### src/rtl/timer_pkg.sv
// Register map, bit positions and flag structs shared by the timer CSR block.
// Holds no logic; only types and constants.
package timer_pkg;

    localparam logic [2:0] IDX_CR   = 3'd0;
    localparam logic [2:0] IDX_SR   = 3'd1;
    localparam logic [2:0] IDX_CMPR = 3'd2;
    localparam logic [2:0] IDX_CNTR = 3'd3;
    localparam logic [2:0] IDX_MCNT = 3'd4;

    localparam int CR_TRIGGER     = 0;
    localparam int CR_HALT        = 1;
    localparam int CR_SINGLE_SHOT = 2;
    localparam int CR_IRQ_EN      = 3;

    localparam int SR_ACTIVE  = 0;
    localparam int SR_MATCH   = 1;
    localparam int SR_OVERRUN = 2;

    typedef struct packed {
        logic irq_en;
        logic single_shot;
    } cr_t;

    typedef struct packed {
        logic overrun;
        logic match;
    } sr_t;

endpackage

### src/rtl/timer_csr_if.sv
// Simple always-ready data bus: req/we/addr/wdata in, gnt/rvalid/rdata out.
// master = bus initiator, slave = register block.
interface timer_csr_if #(
    parameter int ADDR_WIDTH = 5
);
    logic                  req;
    logic                  we;
    logic [ADDR_WIDTH-1:0] addr;
    logic [31:0]           wdata;
    logic                  gnt;
    logic                  rvalid;
    logic [31:0]           rdata;

    modport master (
        output req, we, addr, wdata,
        input  gnt, rvalid, rdata
    );

    modport slave (
        input  req, we, addr, wdata,
        output gnt, rvalid, rdata
    );
endinterface

### src/rtl/timer_csr.sv
// Control/status front-end for the timer core: decodes bus accesses into
// trigger/halt pulses, mode and compare value; keeps sticky match/overrun flags,
// a saturating match counter and a level interrupt.
// Ports: clk, rst_n (async low), bus (slave modport), irq,
//   tmr_trigger/tmr_halt/tmr_single_shot/tmr_compare to the core,
//   tmr_active/tmr_match/tmr_counter from the core.
module timer_csr
    import timer_pkg::*;
#(
    parameter int ADDR_WIDTH      = 5,
    parameter int MATCH_CNT_WIDTH = 16
) (
    input  logic        clk,
    input  logic        rst_n,
    timer_csr_if.slave  bus,
    output logic        irq,
    output logic        tmr_trigger,
    output logic        tmr_halt,
    output logic        tmr_single_shot,
    output logic [31:0] tmr_compare,
    input  logic        tmr_active,
    input  logic        tmr_match,
    input  logic [31:0] tmr_counter
);

    localparam int MW = MATCH_CNT_WIDTH;

    logic [2:0]    idx;
    logic          wr;
    logic          rd;
    logic          sel_cr;
    logic          sel_sr;
    logic          sel_cmpr;
    logic          sel_cntr;
    logic          sel_mcnt;

    cr_t           cr_q, cr_d;
    sr_t           sr_q, sr_d;
    logic [31:0]   cmpr_q, cmpr_d;
    logic [MW-1:0] mcnt_q, mcnt_d;
    logic          trig_q, trig_d;
    logic          halt_q, halt_d;
    logic          rvalid_q;
    logic [31:0]   rdata_q, rdata_d;
    logic          w1c_match;
    logic          w1c_ovr;
    logic          unused_addr;

    assign idx = bus.addr[4:2];
    assign wr  = bus.req & bus.we;
    assign rd  = bus.req & ~bus.we;

    // Byte-offset bits and any address bits above the map are don't-care.
    assign unused_addr = ^bus.addr;

    assign sel_cr   = (idx == IDX_CR);
    assign sel_sr   = (idx == IDX_SR);
    assign sel_cmpr = (idx == IDX_CMPR);
    assign sel_cntr = (idx == IDX_CNTR);
    assign sel_mcnt = (idx == IDX_MCNT);

    assign w1c_match = wr & sel_sr & bus.wdata[SR_MATCH];
    assign w1c_ovr   = wr & sel_sr & bus.wdata[SR_OVERRUN];

    always_comb begin
        cr_d    = cr_q;
        cmpr_d  = cmpr_q;
        mcnt_d  = mcnt_q;
        trig_d  = 1'b0;
        halt_d  = 1'b0;
        rdata_d = '0;

        if (wr && sel_cr) begin
            cr_d.single_shot = bus.wdata[CR_SINGLE_SHOT];
            cr_d.irq_en      = bus.wdata[CR_IRQ_EN];
            // Halt dominates a simultaneous trigger request.
            halt_d = bus.wdata[CR_HALT];
            trig_d = bus.wdata[CR_TRIGGER] & ~bus.wdata[CR_HALT];
        end

        if (wr && sel_cmpr) begin
            cmpr_d = bus.wdata;
        end

        // Set beats clear; overrun looks at MATCH as it was before this edge.
        sr_d.match   = (sr_q.match & ~w1c_match) | tmr_match;
        sr_d.overrun = (sr_q.overrun & ~w1c_ovr)
                     | (tmr_match & sr_q.match);

        if (wr && sel_mcnt) begin
            mcnt_d = tmr_match ? MW'(1) : '0;
        end else if (tmr_match && (mcnt_q != '1)) begin
            mcnt_d = mcnt_q + MW'(1);
        end

        unique case (1'b1)
            sel_cr: begin
                rdata_d[CR_SINGLE_SHOT] = cr_q.single_shot;
                rdata_d[CR_IRQ_EN]      = cr_q.irq_en;
            end
            sel_sr: begin
                rdata_d[SR_ACTIVE]  = tmr_active;
                rdata_d[SR_MATCH]   = sr_q.match;
                rdata_d[SR_OVERRUN] = sr_q.overrun;
            end
            sel_cmpr: rdata_d = cmpr_q;
            sel_cntr: rdata_d = tmr_counter;
            sel_mcnt: rdata_d = 32'(mcnt_q);
            default:  rdata_d = '0;
        endcase
    end

    always_ff @(posedge clk or negedge rst_n) begin
        if (!rst_n) begin
            cr_q     <= '0;
            sr_q     <= '0;
            cmpr_q   <= '0;
            mcnt_q   <= '0;
            trig_q   <= 1'b0;
            halt_q   <= 1'b0;
            rvalid_q <= 1'b0;
            rdata_q  <= '0;
        end else begin
            cr_q     <= cr_d;
            sr_q     <= sr_d;
            cmpr_q   <= cmpr_d;
            mcnt_q   <= mcnt_d;
            trig_q   <= trig_d;
            halt_q   <= halt_d;
            rvalid_q <= bus.req;
            rdata_q  <= rd ? rdata_d : '0;
        end
    end

    assign bus.gnt    = bus.req;
    assign bus.rvalid = rvalid_q;
    assign bus.rdata  = rdata_q;

    assign irq             = cr_q.irq_en & sr_q.match;
    assign tmr_trigger     = trig_q;
    assign tmr_halt        = halt_q;
    assign tmr_single_shot = cr_q.single_shot;
    assign tmr_compare     = cmpr_q;

endmodule

### src/flat_wrapper.sv
// flat-port wrapper written by rule: the top's interface ports become plain ports
module timer_csr_flat import timer_pkg::*;
#(
    parameter int ADDR_WIDTH      = 5,
    parameter int MATCH_CNT_WIDTH = 16
)
  (clk, rst_n, irq, tmr_trigger, tmr_halt, tmr_single_shot, tmr_compare, tmr_active, tmr_match, tmr_counter, bus_req, bus_we, bus_addr, bus_wdata, bus_gnt, bus_rvalid, bus_rdata);
  timer_csr_if #(.ADDR_WIDTH(ADDR_WIDTH)) bus_i ();
  input  logic clk;
  input  logic rst_n;
  output logic irq;
  output logic tmr_trigger;
  output logic tmr_halt;
  output logic tmr_single_shot;
  output logic [31:0] tmr_compare;
  input  logic tmr_active;
  input  logic tmr_match;
  input  logic [31:0] tmr_counter;
  input wire logic [$bits(bus_i.req)-1:0] bus_req;
  input wire logic [$bits(bus_i.we)-1:0] bus_we;
  input wire logic [$bits(bus_i.addr)-1:0] bus_addr;
  input wire logic [$bits(bus_i.wdata)-1:0] bus_wdata;
  output wire logic [$bits(bus_i.gnt)-1:0] bus_gnt;
  output wire logic [$bits(bus_i.rvalid)-1:0] bus_rvalid;
  output wire logic [$bits(bus_i.rdata)-1:0] bus_rdata;
  assign bus_i.req = bus_req;
  assign bus_i.we = bus_we;
  assign bus_i.addr = bus_addr;
  assign bus_i.wdata = bus_wdata;
  assign bus_gnt = bus_i.gnt;
  assign bus_rvalid = bus_i.rvalid;
  assign bus_rdata = bus_i.rdata;
  timer_csr #(.ADDR_WIDTH(ADDR_WIDTH), .MATCH_CNT_WIDTH(MATCH_CNT_WIDTH)) u_core (.clk(clk), .rst_n(rst_n), .bus(bus_i), .irq(irq), .tmr_trigger(tmr_trigger), .tmr_halt(tmr_halt), .tmr_single_shot(tmr_single_shot), .tmr_compare(tmr_compare), .tmr_active(tmr_active), .tmr_match(tmr_match), .tmr_counter(tmr_counter));
endmodule
### config.mk
export PLATFORM = ihp-sg13g2
export DESIGN_NAME = timer_csr_flat
export DESIGN_NICKNAME = d
export VERILOG_FILES = /design/src/rtl/timer_pkg.sv /design/src/rtl/timer_csr_if.sv /design/src/rtl/timer_csr.sv /design/src/flat_wrapper.sv
export SDC_FILE = /design/constraint.sdc
export NUM_CORES = 1
export LEC_CHECK = 0
export BUFFER_PORTS_ARGS = -buffer_cell sg13g2_buf_2
export CORE_MARGIN = 25
export CORE_UTILIZATION = 40
export CTS_BUF_LIST = sg13g2_buf_4 sg13g2_buf_8
export CTS_CLUSTER_SIZE = 8
export DETAILED_ROUTE_END_ITERATION = 10
export MAX_ROUTING_LAYER = Metal4
export PLACE_DENSITY_LB_ADDON = 0.3
export SLEW_MARGIN = 20
export SYNTH_ARGS = -nofsm -noshare
export SYNTH_HDL_FRONTEND = slang
export SYNTH_SLANG_ARGS = --single-unit
### constraint.sdc
create_clock -name clk -period 3.3 [get_ports clk]
set_input_delay 0.495 -clock clk [delete_from_list [all_inputs] [get_ports clk]]
set_output_delay 0.495 -clock clk [all_outputs]
set_load 0.05 [all_outputs]
==> results of run 1 <==
[critical path, cell delays in order]
cell and delay [ns]:
buf_2 0.10, nand3b_1 0.20, nor3_2 0.35, buf_1 0.25
buf_1 0.25, mux2_1 0.21
[through the flow]
stage | std cells | total power [mW] | util [%] | hold WS, ns
floorplan | 358 | 2.00 | - | 0.272
CTS | 542 | 2.83 | 50.8 | 0.272
detailed placement | 516 | 2.18 | 48.3 | 0.316
finish | 542 | 2.82 | 50.8 | 0.286
global route | 542 | 2.92 | 50.8 | 0.258
global placement | 516 | 2.17 | 48.3 | 0.306
[logic make-up after synthesis]
| family | count (synthesis) | synth area share, % |
|---|---|---|
| AND/OR/NAND/NOR | 130 | 16.7 |
| flip-flops | 87 | 59.5 |
| AO/OA/AOI/OAI | 73 | 10.0 |
| multiplexers | 40 | 10.1 |
| buffers and inverters | 28 | 3.62 |
[layout by cell type, fill, tap and decap left out, types with 3 or more instances in the layout]
master / synthesis / final
buf_2: 3 / 142
dfrbpq_1: 87 / 87
a21oi_1: 43 / 43
mux2_1: 40 / 40
buf_1: 13 / 37
nor2b_1: 25 / 25
nor2_1: 24 / 24
a22oi_1: 16 / 16
nand2_1: 16 / 16
inv_1: 7 / 16
buf_8: 3 / 16
or2_1: 13 / 13
and2_1: 9 / 9
nand3_1: 9 / 9
nor3_1: 8 / 8
o21ai_1: 7 / 7
a21o_1: 6 / 6
nand4_1: 5 / 5
nand2b_1: 4 / 4
nand3b_1: 4 / 4
and4_1: 4 / 4
and3_1: 3 / 3
[synth_stat cells]
cell type,count
a221oi_1,1
buf_8,3
buf_4,2
or2_1,13
buf_2,3
or4_1,1
nor3_2,1
a21oi_1,43
buf_1,13
nor4_2,1
dfrbpq_1,87
o21ai_1,7
and4_1,4
nand4_1,5
nor2_2,1
a22oi_1,16
nand2_1,16
nand2b_1,4
nor2_1,24
nor2b_2,1
nand3_1,9
inv_1,7
mux2_1,40
nand3b_1,4
a21o_1,6
and3_1,3
and2_1,9
nor4_1,1
nor2b_1,25
nor3_1,8
[routing by layer]
metal | part of all wire [%] | vias to the layer above
Metal1 | - | 1689
Metal2 | 58 | 1495
Metal3 | 39 | 51
Metal4 | 2.4 | 0
Metal5 | 0 | -
[worst paths after layout]
| check | cells past startpoint | from | end |
|---|---|---|---|
| setup / recovery | 6 | bus_addr[2] | u_core.tmr_compare[13]$_DFFE_PN0P_ |
| hold / removal | 1 | bus_req | u_core.bus.rvalid$_DFF_PN0_ |
| setup reg to reg | 4 | u_core.mcnt_q[0]$_DFFE_PN0P_ | u_core.mcnt_q[10]$_DFFE_PN0P_ |
| hold reg to reg | 2 | u_core.mcnt_q[6]$_DFFE_PN0P_ | u_core.mcnt_q[6]$_DFFE_PN0P_ |
| max in group asynchronous | 4 | rst_n | u_core.tmr_compare[22]$_DFFE_PN0P_ |
| min in group asynchronous | 1 | rst_n | u_core.bus.rdata[12]$_DFF_PN0_ |
[power breakdown]
part | switching [mW] | internal [mW] | total [mW]
Combinational | 0.297 | 0.184 | 0.482
Sequential | 0.0802 | 1.60 | 1.68
Clock | 0.276 | 0.374 | 0.650
[cell type report]
type	count	area, um2
flip-flops and latches	87	4260
clock buffers	17	392
multi-input cells	243	2640
inverters	7	38.1
repair buffers	179	1560
fillers	1007	8650
clock inverters	9	49.0
[sequential cells by signal, summed over array words and instances, names as in the netlist]
signal	cells
u_core.bus.rdata	32
u_core.tmr_compare	32
u_core.mcnt_q	16
u_core.sr_q	2
u_core.bus.rvalid	1
u_core.cr_q	1
u_core.tmr_halt	1
u_core.tmr_single_shot	1
u_core.tmr_trigger	1
==> metrics, run 1 <==
crit start category input pin; Final Worst Setup Slack 1.65 ns; Clock Skew between 0.005 and 0.006 ns; Crit. End Element register; Metal4 wire len 401 um; initial antenna violation count 0; Die Wd ~180 um; cts bufs inserted 17; CTS resizes 0; P per Cell Area 315 nW/um2; drt first pass iters 4; deepest clock path buffer count 2; Core Region ~18000 um2; Routed Antenna Nets 0; flops & latches, synth just under 90; critical path required time approximately 3.5 ns; global-route wire length before repair approximately 25000 um; GP Congestion between 0.6 and 0.7; Detailed Route WL between 15000 and 20000 um; synthesized area per cell between 20 and 25 um2; DRC viols 0; post-DR vias/cell between 5 and 6; total number of vias ~3200; post-place setup slack around 1.3 ns; pin count of the biggest net entering global routing 17; Slew headroom around 85%; Tightest Pin Transition around 0.38 ns; Metal2 wire length roughly 9900 um; top-area cell type share of the netlist area 59.5%; arrival time at the worst endpoint roughly 1.9 ns; Synth cell types 30; net count reported at finish ~600; crit-path max FO 8; max-fanout violation count 1; vias in the first global route 3474; Synth area leaders dfrbpq_1, mux2_1, a21oi_1, nor2b_1, nor2_1; clk sinks just under 90; htree depth 4; height of the die roughly 180 um; Seq/Total Area, Yosys between 50% and 60%; final setup fails 0; I/O Pins 145; share of post-route cells with drive strength above 1 a little under a third; Buffers on Ports 142; grt peak-use layer Metal2; fin crit share 50.0%; Initial DRC Count ~150; post-DP HPWL between 10000 and 15000 um; RSZ-0062 raised after global routing false; Sum Neg Setup Slack 0 ns; Post-CTS Setup Bufs 0; Hold-fix buffers, CTS 0; post-synthesis cell count 358; flop2flop setup slack just under 2 ns; CTS tree done; Ant. Diodes 0; Worst-Skew Late Latency 0.33 ns; Mapped Area between 7000 and 8000 um2; GRT Metal4 Usage less than 1%; final hold violation count 0; YS warnings 1; VDD IR-drop max 3010 uV; syn nets approximately 430; GRT overflow 0; die area 33800 um2; Setup CP Type in2reg; Initial Utilization 40.7%; status complete, but fails checks; fin crit period ~1.6 ns; Well Taps 0; Synth-to-Final Area Change 24.8%; Routed wire per std cell 31.3 um; fin area between 8000 and 9000 um2; Metal3 usage under 10%; worst hold path class in2reg; FP Rows 35; failing checks fanout limit; GR Util Metal2 around a fifth; Area after DPL 8500 um2; Yosys top cell by area dfrbpq_1; Max Cap Viol 0; clock transition at the registers of the reported paths ~0.040 ns; Max Fclk between 600 and 700 MHz; gr usage total 9.44%; root buffer cell buf_4; Metal3 routed WL roughly 6700 um; Static Leak just under 600 nW; Max Slew Vio Count 0
No activity file was read; power rests on OpenSTA's default activity.
==> run 2: changes to the inputs <==
ABC_AREA = 1   (was unset)
clock period = 1.41 ns   (was 3.3 ns; I/O delays follow)
==> metrics, run 2 <==
Buffers on Ports 142 (unchanged); RR Startpoint u_core.mcnt_q[0]$_DFFE_PN0P_; I/O Pins 145 (unchanged); height of the die 182 um (-1.1%); RSZ-0062 raised after global routing true; Final Instance Count excl. Fillers 583 (+7.6%); Main synth FF type dfrbpq_1; flops & latches, synth 87 (unchanged); die area 33100 um2 (-2.2%); Setup CP Type reg2reg; Post-synth top cells dfrbpq_1, nand2_1, nor2_1; Die Wd 182 um (-1.1%); critical path cell sequence nand2_2 -> nor3_2 -> nand4_1 -> nor3_2 -> nand4_1 -> nor3_2 -> nand3_1 -> buf_2 -> buf_8 -> nand4_1 -> nand2_1; Routed wire per std cell 31.0 um (-1.1%); Synth cell types 22 (-27%); CP max-delay cell dfrbpq_2; final setup fails 16 (+16); Final Worst Setup Slack -0.132 ns (-1.78 ns); Static Leak 538 nW (-9.2%); WP buf/inv 2 (-1); status complete, but fails checks; gr usage total 10.2% (+0.76 points); commonest non-fill, non-tap cell in the layout buf_2; deepest clock path buffer count 2 (unchanged); Ant. Diodes 0 (unchanged); hold-critical path depth 3 (+2); fraction of the mapped netlist area in compound gates 8.89% (-1.1 points); DR top layer Metal4; fin crit period between 1.5 and 2 ns; placed cells 549 (+6.4%); GP Congestion 0.744 (+9.7%); vias in the first global route 3565 (+2.6%); GRT overflow 0 (unchanged); Worst-Skew Late Latency 0.33 ns (about the same); clk sinks 87 (unchanged); Finished Core Util 54.6% (+3.7 points); flop2flop setup slack -0.13 ns (-2.12 ns); Max Slew Vio Count 0 (unchanged); clock transition at the registers of the reported paths 0.04 ns (about the same); largest family of logic cells by synthesized area simple AND/OR/NAND/NOR gates; P per Cell Area 710 nW/um2 (+130%); syn nets 435 (+0.46%); total number of vias 3420 (+5.7%); pin count of the biggest net entering global routing 17 (unchanged); Metal3 routed WL 6950 um (+4.5%); critical path required time 1.63 ns (-1.89 ns); commonest non-fill, non-tap cells in the layout buf_2, dfrbpq_1, buf_1; CP max stage delay 0.19 ns (-0.16 ns); Metal4 wire len 460 um (+15%); fin crit share 109%; Tightest Pin Transition 0.264 ns (-0.111 ns); Yosys top cell by area dfrbpq_1; Core Region 16800 um2 (-4.3%); Slew headroom 89.5% (+4.4 points); hold path startpoint bus_wdata[0]; worst hold path class in2reg; Metal2 wire length 10700 um (+7.3%); top cell family by delay on the critical path simple AND/OR/NAND/NOR gates; Max Fclk around 650 MHz; Seq/Total Area, Yosys 61.3% (+1.8 points); Well Taps 0 (unchanged); Post-CTS Setup Bufs 0 (unchanged); synthesized area per cell 19.3 um2 (-3.5%); top-area cell type share of the netlist area 61.3% (+1.8 points); net count reported at finish 645 (+5.7%); htree depth 4 (unchanged); Synth area leaders dfrbpq_1, mux2_1, a22oi_1, nand2_1, nor2_1; Clock Skew 0.00456 ns (-0.000477 ns); XOR/XNOR Fraction of Synth Area 2.51% (+2.5 points); Mapped Area 6950 um2 (-3.0%); arrival time at the worst endpoint 1.76 ns (-0.11 ns); Max Cap Viol 0 (unchanged); final hold violation count 0 (unchanged); global-route wire length before repair 26900 um (+6.4%); R2R cell count 11 (+7); R2R Path End u_core.mcnt_q[3]$_DFFE_PN0P_; max-fanout violation count 1 (unchanged); post-synthesis cell count 360 (+0.56%); post-DR vias/cell 5.87 (-1.7%); Routed Antenna Nets 0 (unchanged); post-DP HPWL 14400 um (+4.2%); Simple-Gate Fraction of Synth Area 15.0% (-1.7 points); VDD IR-drop max 6060 uV (+100%); drt first pass iters 4 (unchanged); initial antenna violation count 0 (unchanged); Detailed Route WL 18100 um (+6.4%); failing checks fanout limit, setup timing; cts bufs inserted 17 (unchanged); root buffer cell buf_4; Initial Utilization 41.3% (+0.55 points); WHS Endpoint u_core.tmr_trigger$_DFF_PN0_; CTS tree done; Synth-to-Final Area Change 32.2%; YS warnings 1 (unchanged); mux cell area share after synthesis 7.31% (-2.8 points); Crit. End Element register; share of post-route cells with drive strength above 1 31.7% (+1.7 points); most common cell in the netlist dfrbpq_1; crit start category register; DRC viols 0 (unchanged); Hold Slack 0.0489 ns (-0.237 ns); post-place setup slack -0.0919 ns (-1.38 ns); crit-path max FO 7 (-1); FP Rows 34 (-2.9%); Initial DRC Count 223 (+52%)
-- run 2: kinds of logic after synthesis --
group / Yosys count
buffers and inverters: 50
xor gates and xnor gates: 12
DFF: 87
AOI/OAI and AO/OA: 59
and+or+nand+nor: 124
muxes: 28
-- run 2: cell type report --
type                            count  area [um2]
Clock inverter                     15        81.6
Inverter                           25         140
Clock buffer                       17         392
Multi-Input combinational cell    223        2350
Timing Repair Buffer              216        1960
Fill cell                         922        7650
Sequential cell                    87        4270
-- run 2: what timing repair did --
item / 4_1_cts / 5_1_grt
gates resized for setup: 3 / 2
pin swaps: 5 / 2
endpoints found under the hold margin: 2 / 0
hold buffers: 2 / 0
endpoints found under the setup margin: 16 / 16
-- run 2: worst max path at each step --
stage | start | end | slack (ns) | depth (start not counted)
after floorplan | u_core.mcnt_q[0]$_DFFE_PN0P_ | u_core.mcnt_q[12]$_DFFE_PN0P_ | -0.19 | 12
after global placement | u_core.mcnt_q[0]$_DFFE_PN0P_ | u_core.mcnt_q[3]$_DFFE_PN0P_ | -0.06 | 11
after global routing | u_core.mcnt_q[0]$_DFFE_PN0P_ | u_core.mcnt_q[9]$_DFFE_PN0P_ | -0.20 | 11
after CTS | u_core.mcnt_q[0]$_DFFE_PN0P_ | u_core.mcnt_q[9]$_DFFE_PN0P_ | -0.11 | 11
after detailed placement | u_core.mcnt_q[2]$_DFFE_PN0P_ | u_core.mcnt_q[3]$_DFFE_PN0P_ | -0.09 | 11
final | u_core.mcnt_q[0]$_DFFE_PN0P_ | u_core.mcnt_q[3]$_DFFE_PN0P_ | -0.13 | 11
-- run 2: routing by layer --
metal,GRT usage [%],vias up
Metal1,-,1752
Metal2,20.8,1588
Metal3,9.89,80
Metal4,0,0
Metal5,-,-
-- run 2: where the power goes --
group | internal (mW) | switching (mW)
combinational | 0.395 | 0.727
clock | 0.887 | 0.671
sequential | 3.71 | 0.133
total | 4.99 | 1.53
-- run 2: stage by stage --
step	setup TNS (ns)	cell area [um2]	total power, mW
global placement	-0.752	8660	4.97
finish	-1.79	9190	6.52
CTS	-1.43	9180	6.55
detailed placement	-1.22	8660	4.99
global route	-2.94	9190	6.75
floorplan	-2.51	6960	4.52
-- run 2: tightest hold or removal path, cell delays in order --
cell and delay (ns):
buf_2 0.06, inv_1 0.04, nor3_1 0.04
==> run 3: changes to the inputs <==
CTS_BUF_LIST = unset   (was sg13g2_buf_4 sg13g2_buf_8)
==> metrics, run 3 (same netlist as run 2, synthesis figures left out) <==
Max Cap Viol 0 (unchanged); pin count of the biggest net entering global routing 17 (unchanged); hold-critical path depth 3 (unchanged); RSZ-0062 raised after global routing true; Routed wire per std cell 31.0 um (-0.12%); Clock Skew 0.00427 ns (-0.000294 ns); FP Rows 34 (unchanged); Well Taps 0 (unchanged); critical path cell sequence nand2_2 -> nor3_2 -> nand4_1 -> nor3_2 -> nand4_1 -> nor3_2 -> nand3_1 -> buf_2 -> buf_8 -> nand4_1 -> nand2_1; worst hold path class in2reg; Crit. End Element register; Setup CP Type reg2reg; GRT overflow 0 (unchanged); Core Region 16800 um2 (unchanged); drt first pass iters 4 (unchanged); net count reported at finish 645 (unchanged); commonest non-fill, non-tap cells in the layout buf_2, dfrbpq_1, buf_1; global-route wire length before repair 26900 um (unchanged); Ant. Diodes 0 (unchanged); DRC viols 0 (unchanged); commonest non-fill, non-tap cell in the layout buf_2; Initial DRC Count 227 (+1.8%); crit start category register; fin area 9200 um2 (+0.12%); Static Leak 538 nW (about the same); gr usage total 10.2% (unchanged); post-DP HPWL 14400 um (unchanged); Synth-to-Final Area Change 32.4%; fin crit share 108% (-0.97 points); height of the die 182 um (unchanged); share of post-route cells with drive strength above 1 31.7% (unchanged); total number of vias 3421 (+0.029%); Finished Core Util 54.6% (+0.065 points); critical path required time 1.63 ns (about the same); arrival time at the worst endpoint 1.74 ns (-0.02 ns); Slew headroom 89.5% (about the same); Tightest Pin Transition 0.262 ns (-0.00216 ns); I/O Pins 145 (unchanged); Max Fclk 654 MHz (+0.89%); Area after DPL 8660 um2 (unchanged); fin crit period 1.53 ns (-0.0136 ns); root buffer cell buf_4; cts bufs inserted 17 (unchanged); initial antenna violation count 0 (unchanged); crit-path max FO 7 (unchanged); CP max-delay cell dfrbpq_2; post-DR vias/cell 5.87 (about the same); max-fanout violation count 1 (unchanged); final setup fails 16 (unchanged); Buffers on Ports 142 (unchanged); CTS tree done; Detailed Route WL 18100 um (-0.12%); CP max stage delay 0.19 ns (about the same); clk sinks 87 (unchanged); htree depth 4 (unchanged); VDD IR-drop max 6280 uV (+3.6%); Die Wd 182 um (unchanged); GP Congestion 0.744 (unchanged); P per Cell Area 713 nW/um2 (+0.34%); Final Worst Setup Slack -0.119 ns (+0.0136 ns); Worst-Skew Late Latency 0.33 ns (about the same); final hold violation count 0 (unchanged); status complete, but fails checks; die area 33100 um2 (unchanged); Post-CTS Setup Bufs 0 (unchanged); Routed Antenna Nets 0 (unchanged); R2R cell count 11 (unchanged); failing checks fanout limit, setup timing; deepest clock path buffer count 2 (unchanged); Initial Utilization 41.3% (unchanged); vias in the first global route 3565 (unchanged); clock transition at the registers of the reported paths 0.04 ns (about the same); Max Slew Vio Count 0 (unchanged)
run 3: cell count changes in the layout (fill, tap and decap cells not counted), sizes merged:
cell	change
inv	-6
buf	+6
run 3: layout make-up:
class | instances | area [um2]
flip-flops and latches | 87 | 4270
repair buffers | 216 | 1960
inverters | 25 | 140
fillers | 917 | 7640
clock inverters | 9 | 49.0
multi-input cells | 223 | 2350
clock buffers | 23 | 435
run 3: layer usage:
| layer | wire length (um) | GRT usage (%) | up-vias |
|---|---|---|---|
| Metal5 | 0 | - | - |
| Metal4 | 647 | 0 | 0 |
| Metal3 | 6930 | 9.89 | 88 |
| Metal2 | 10500 | 20.8 | 1581 |
| Metal1 | - | - | 1752 |
run 3: final timing paths:
| path | from | endpoint | slack, ns |
|---|---|---|---|
| min in group asynchronous | rst_n | u_core.cr_q[1]$_DFFE_PN0P_ | 0.10 |
| worst max register to register | u_core.mcnt_q[0]$_DFFE_PN0P_ | u_core.mcnt_q[3]$_DFFE_PN0P_ | -0.12 |
| worst min register to register | u_core.sr_q[1]$_DFF_PN0_ | u_core.sr_q[1]$_DFF_PN0_ | 0.30 |
| worst max-delay path | u_core.mcnt_q[0]$_DFFE_PN0P_ | u_core.mcnt_q[3]$_DFFE_PN0P_ | -0.12 |
| max in group asynchronous | rst_n | u_core.mcnt_q[10]$_DFFE_PN0P_ | 0.87 |
| worst min-delay path | bus_wdata[0] | u_core.tmr_trigger$_DFF_PN0_ | 0.05 |
run 3: what timing repair did:
| item | 4_1_cts | 5_1_grt |
|---|---|---|
| resized for setup | 3 | 2 |
| endpoints found under the setup margin | 16 | 16 |
| hold endpoints to repair | 2 | 0 |
| gates cloned | 0 | 0 |
| pin swaps | 5 | 3 |
| hold buffers | 2 | 0 |
run 3: critical path, delay by kind of cell (launching register included):
kind | cells | cell delay [ns]
simple gates | 9 | 1.00
buf+inv | 2 | 0.22
flops | 1 | 0.19
run 3: per-stage QoR:
stage	worst slack (ns)	instances	TNS, ns	power [mW]	hold slack, ns
after floorplan	-0.189	360	-2.51	4.52	0.244
after global placement	-0.0559	549	-0.752	4.97	0.280
after detailed placement	-0.0919	549	-1.22	4.99	0.291
after CTS	-0.108	583	-1.43	6.58	0.0350
after global routing	-0.204	583	-2.94	6.78	0.0195
final	-0.119	583	-1.57	6.55	0.0498
run 3: where the power goes:
group          internal [mW]  switching (mW)  total [mW]
registers               3.71           0.134        3.85
logic                  0.395           0.727        1.12
clock network          0.922           0.666        1.59
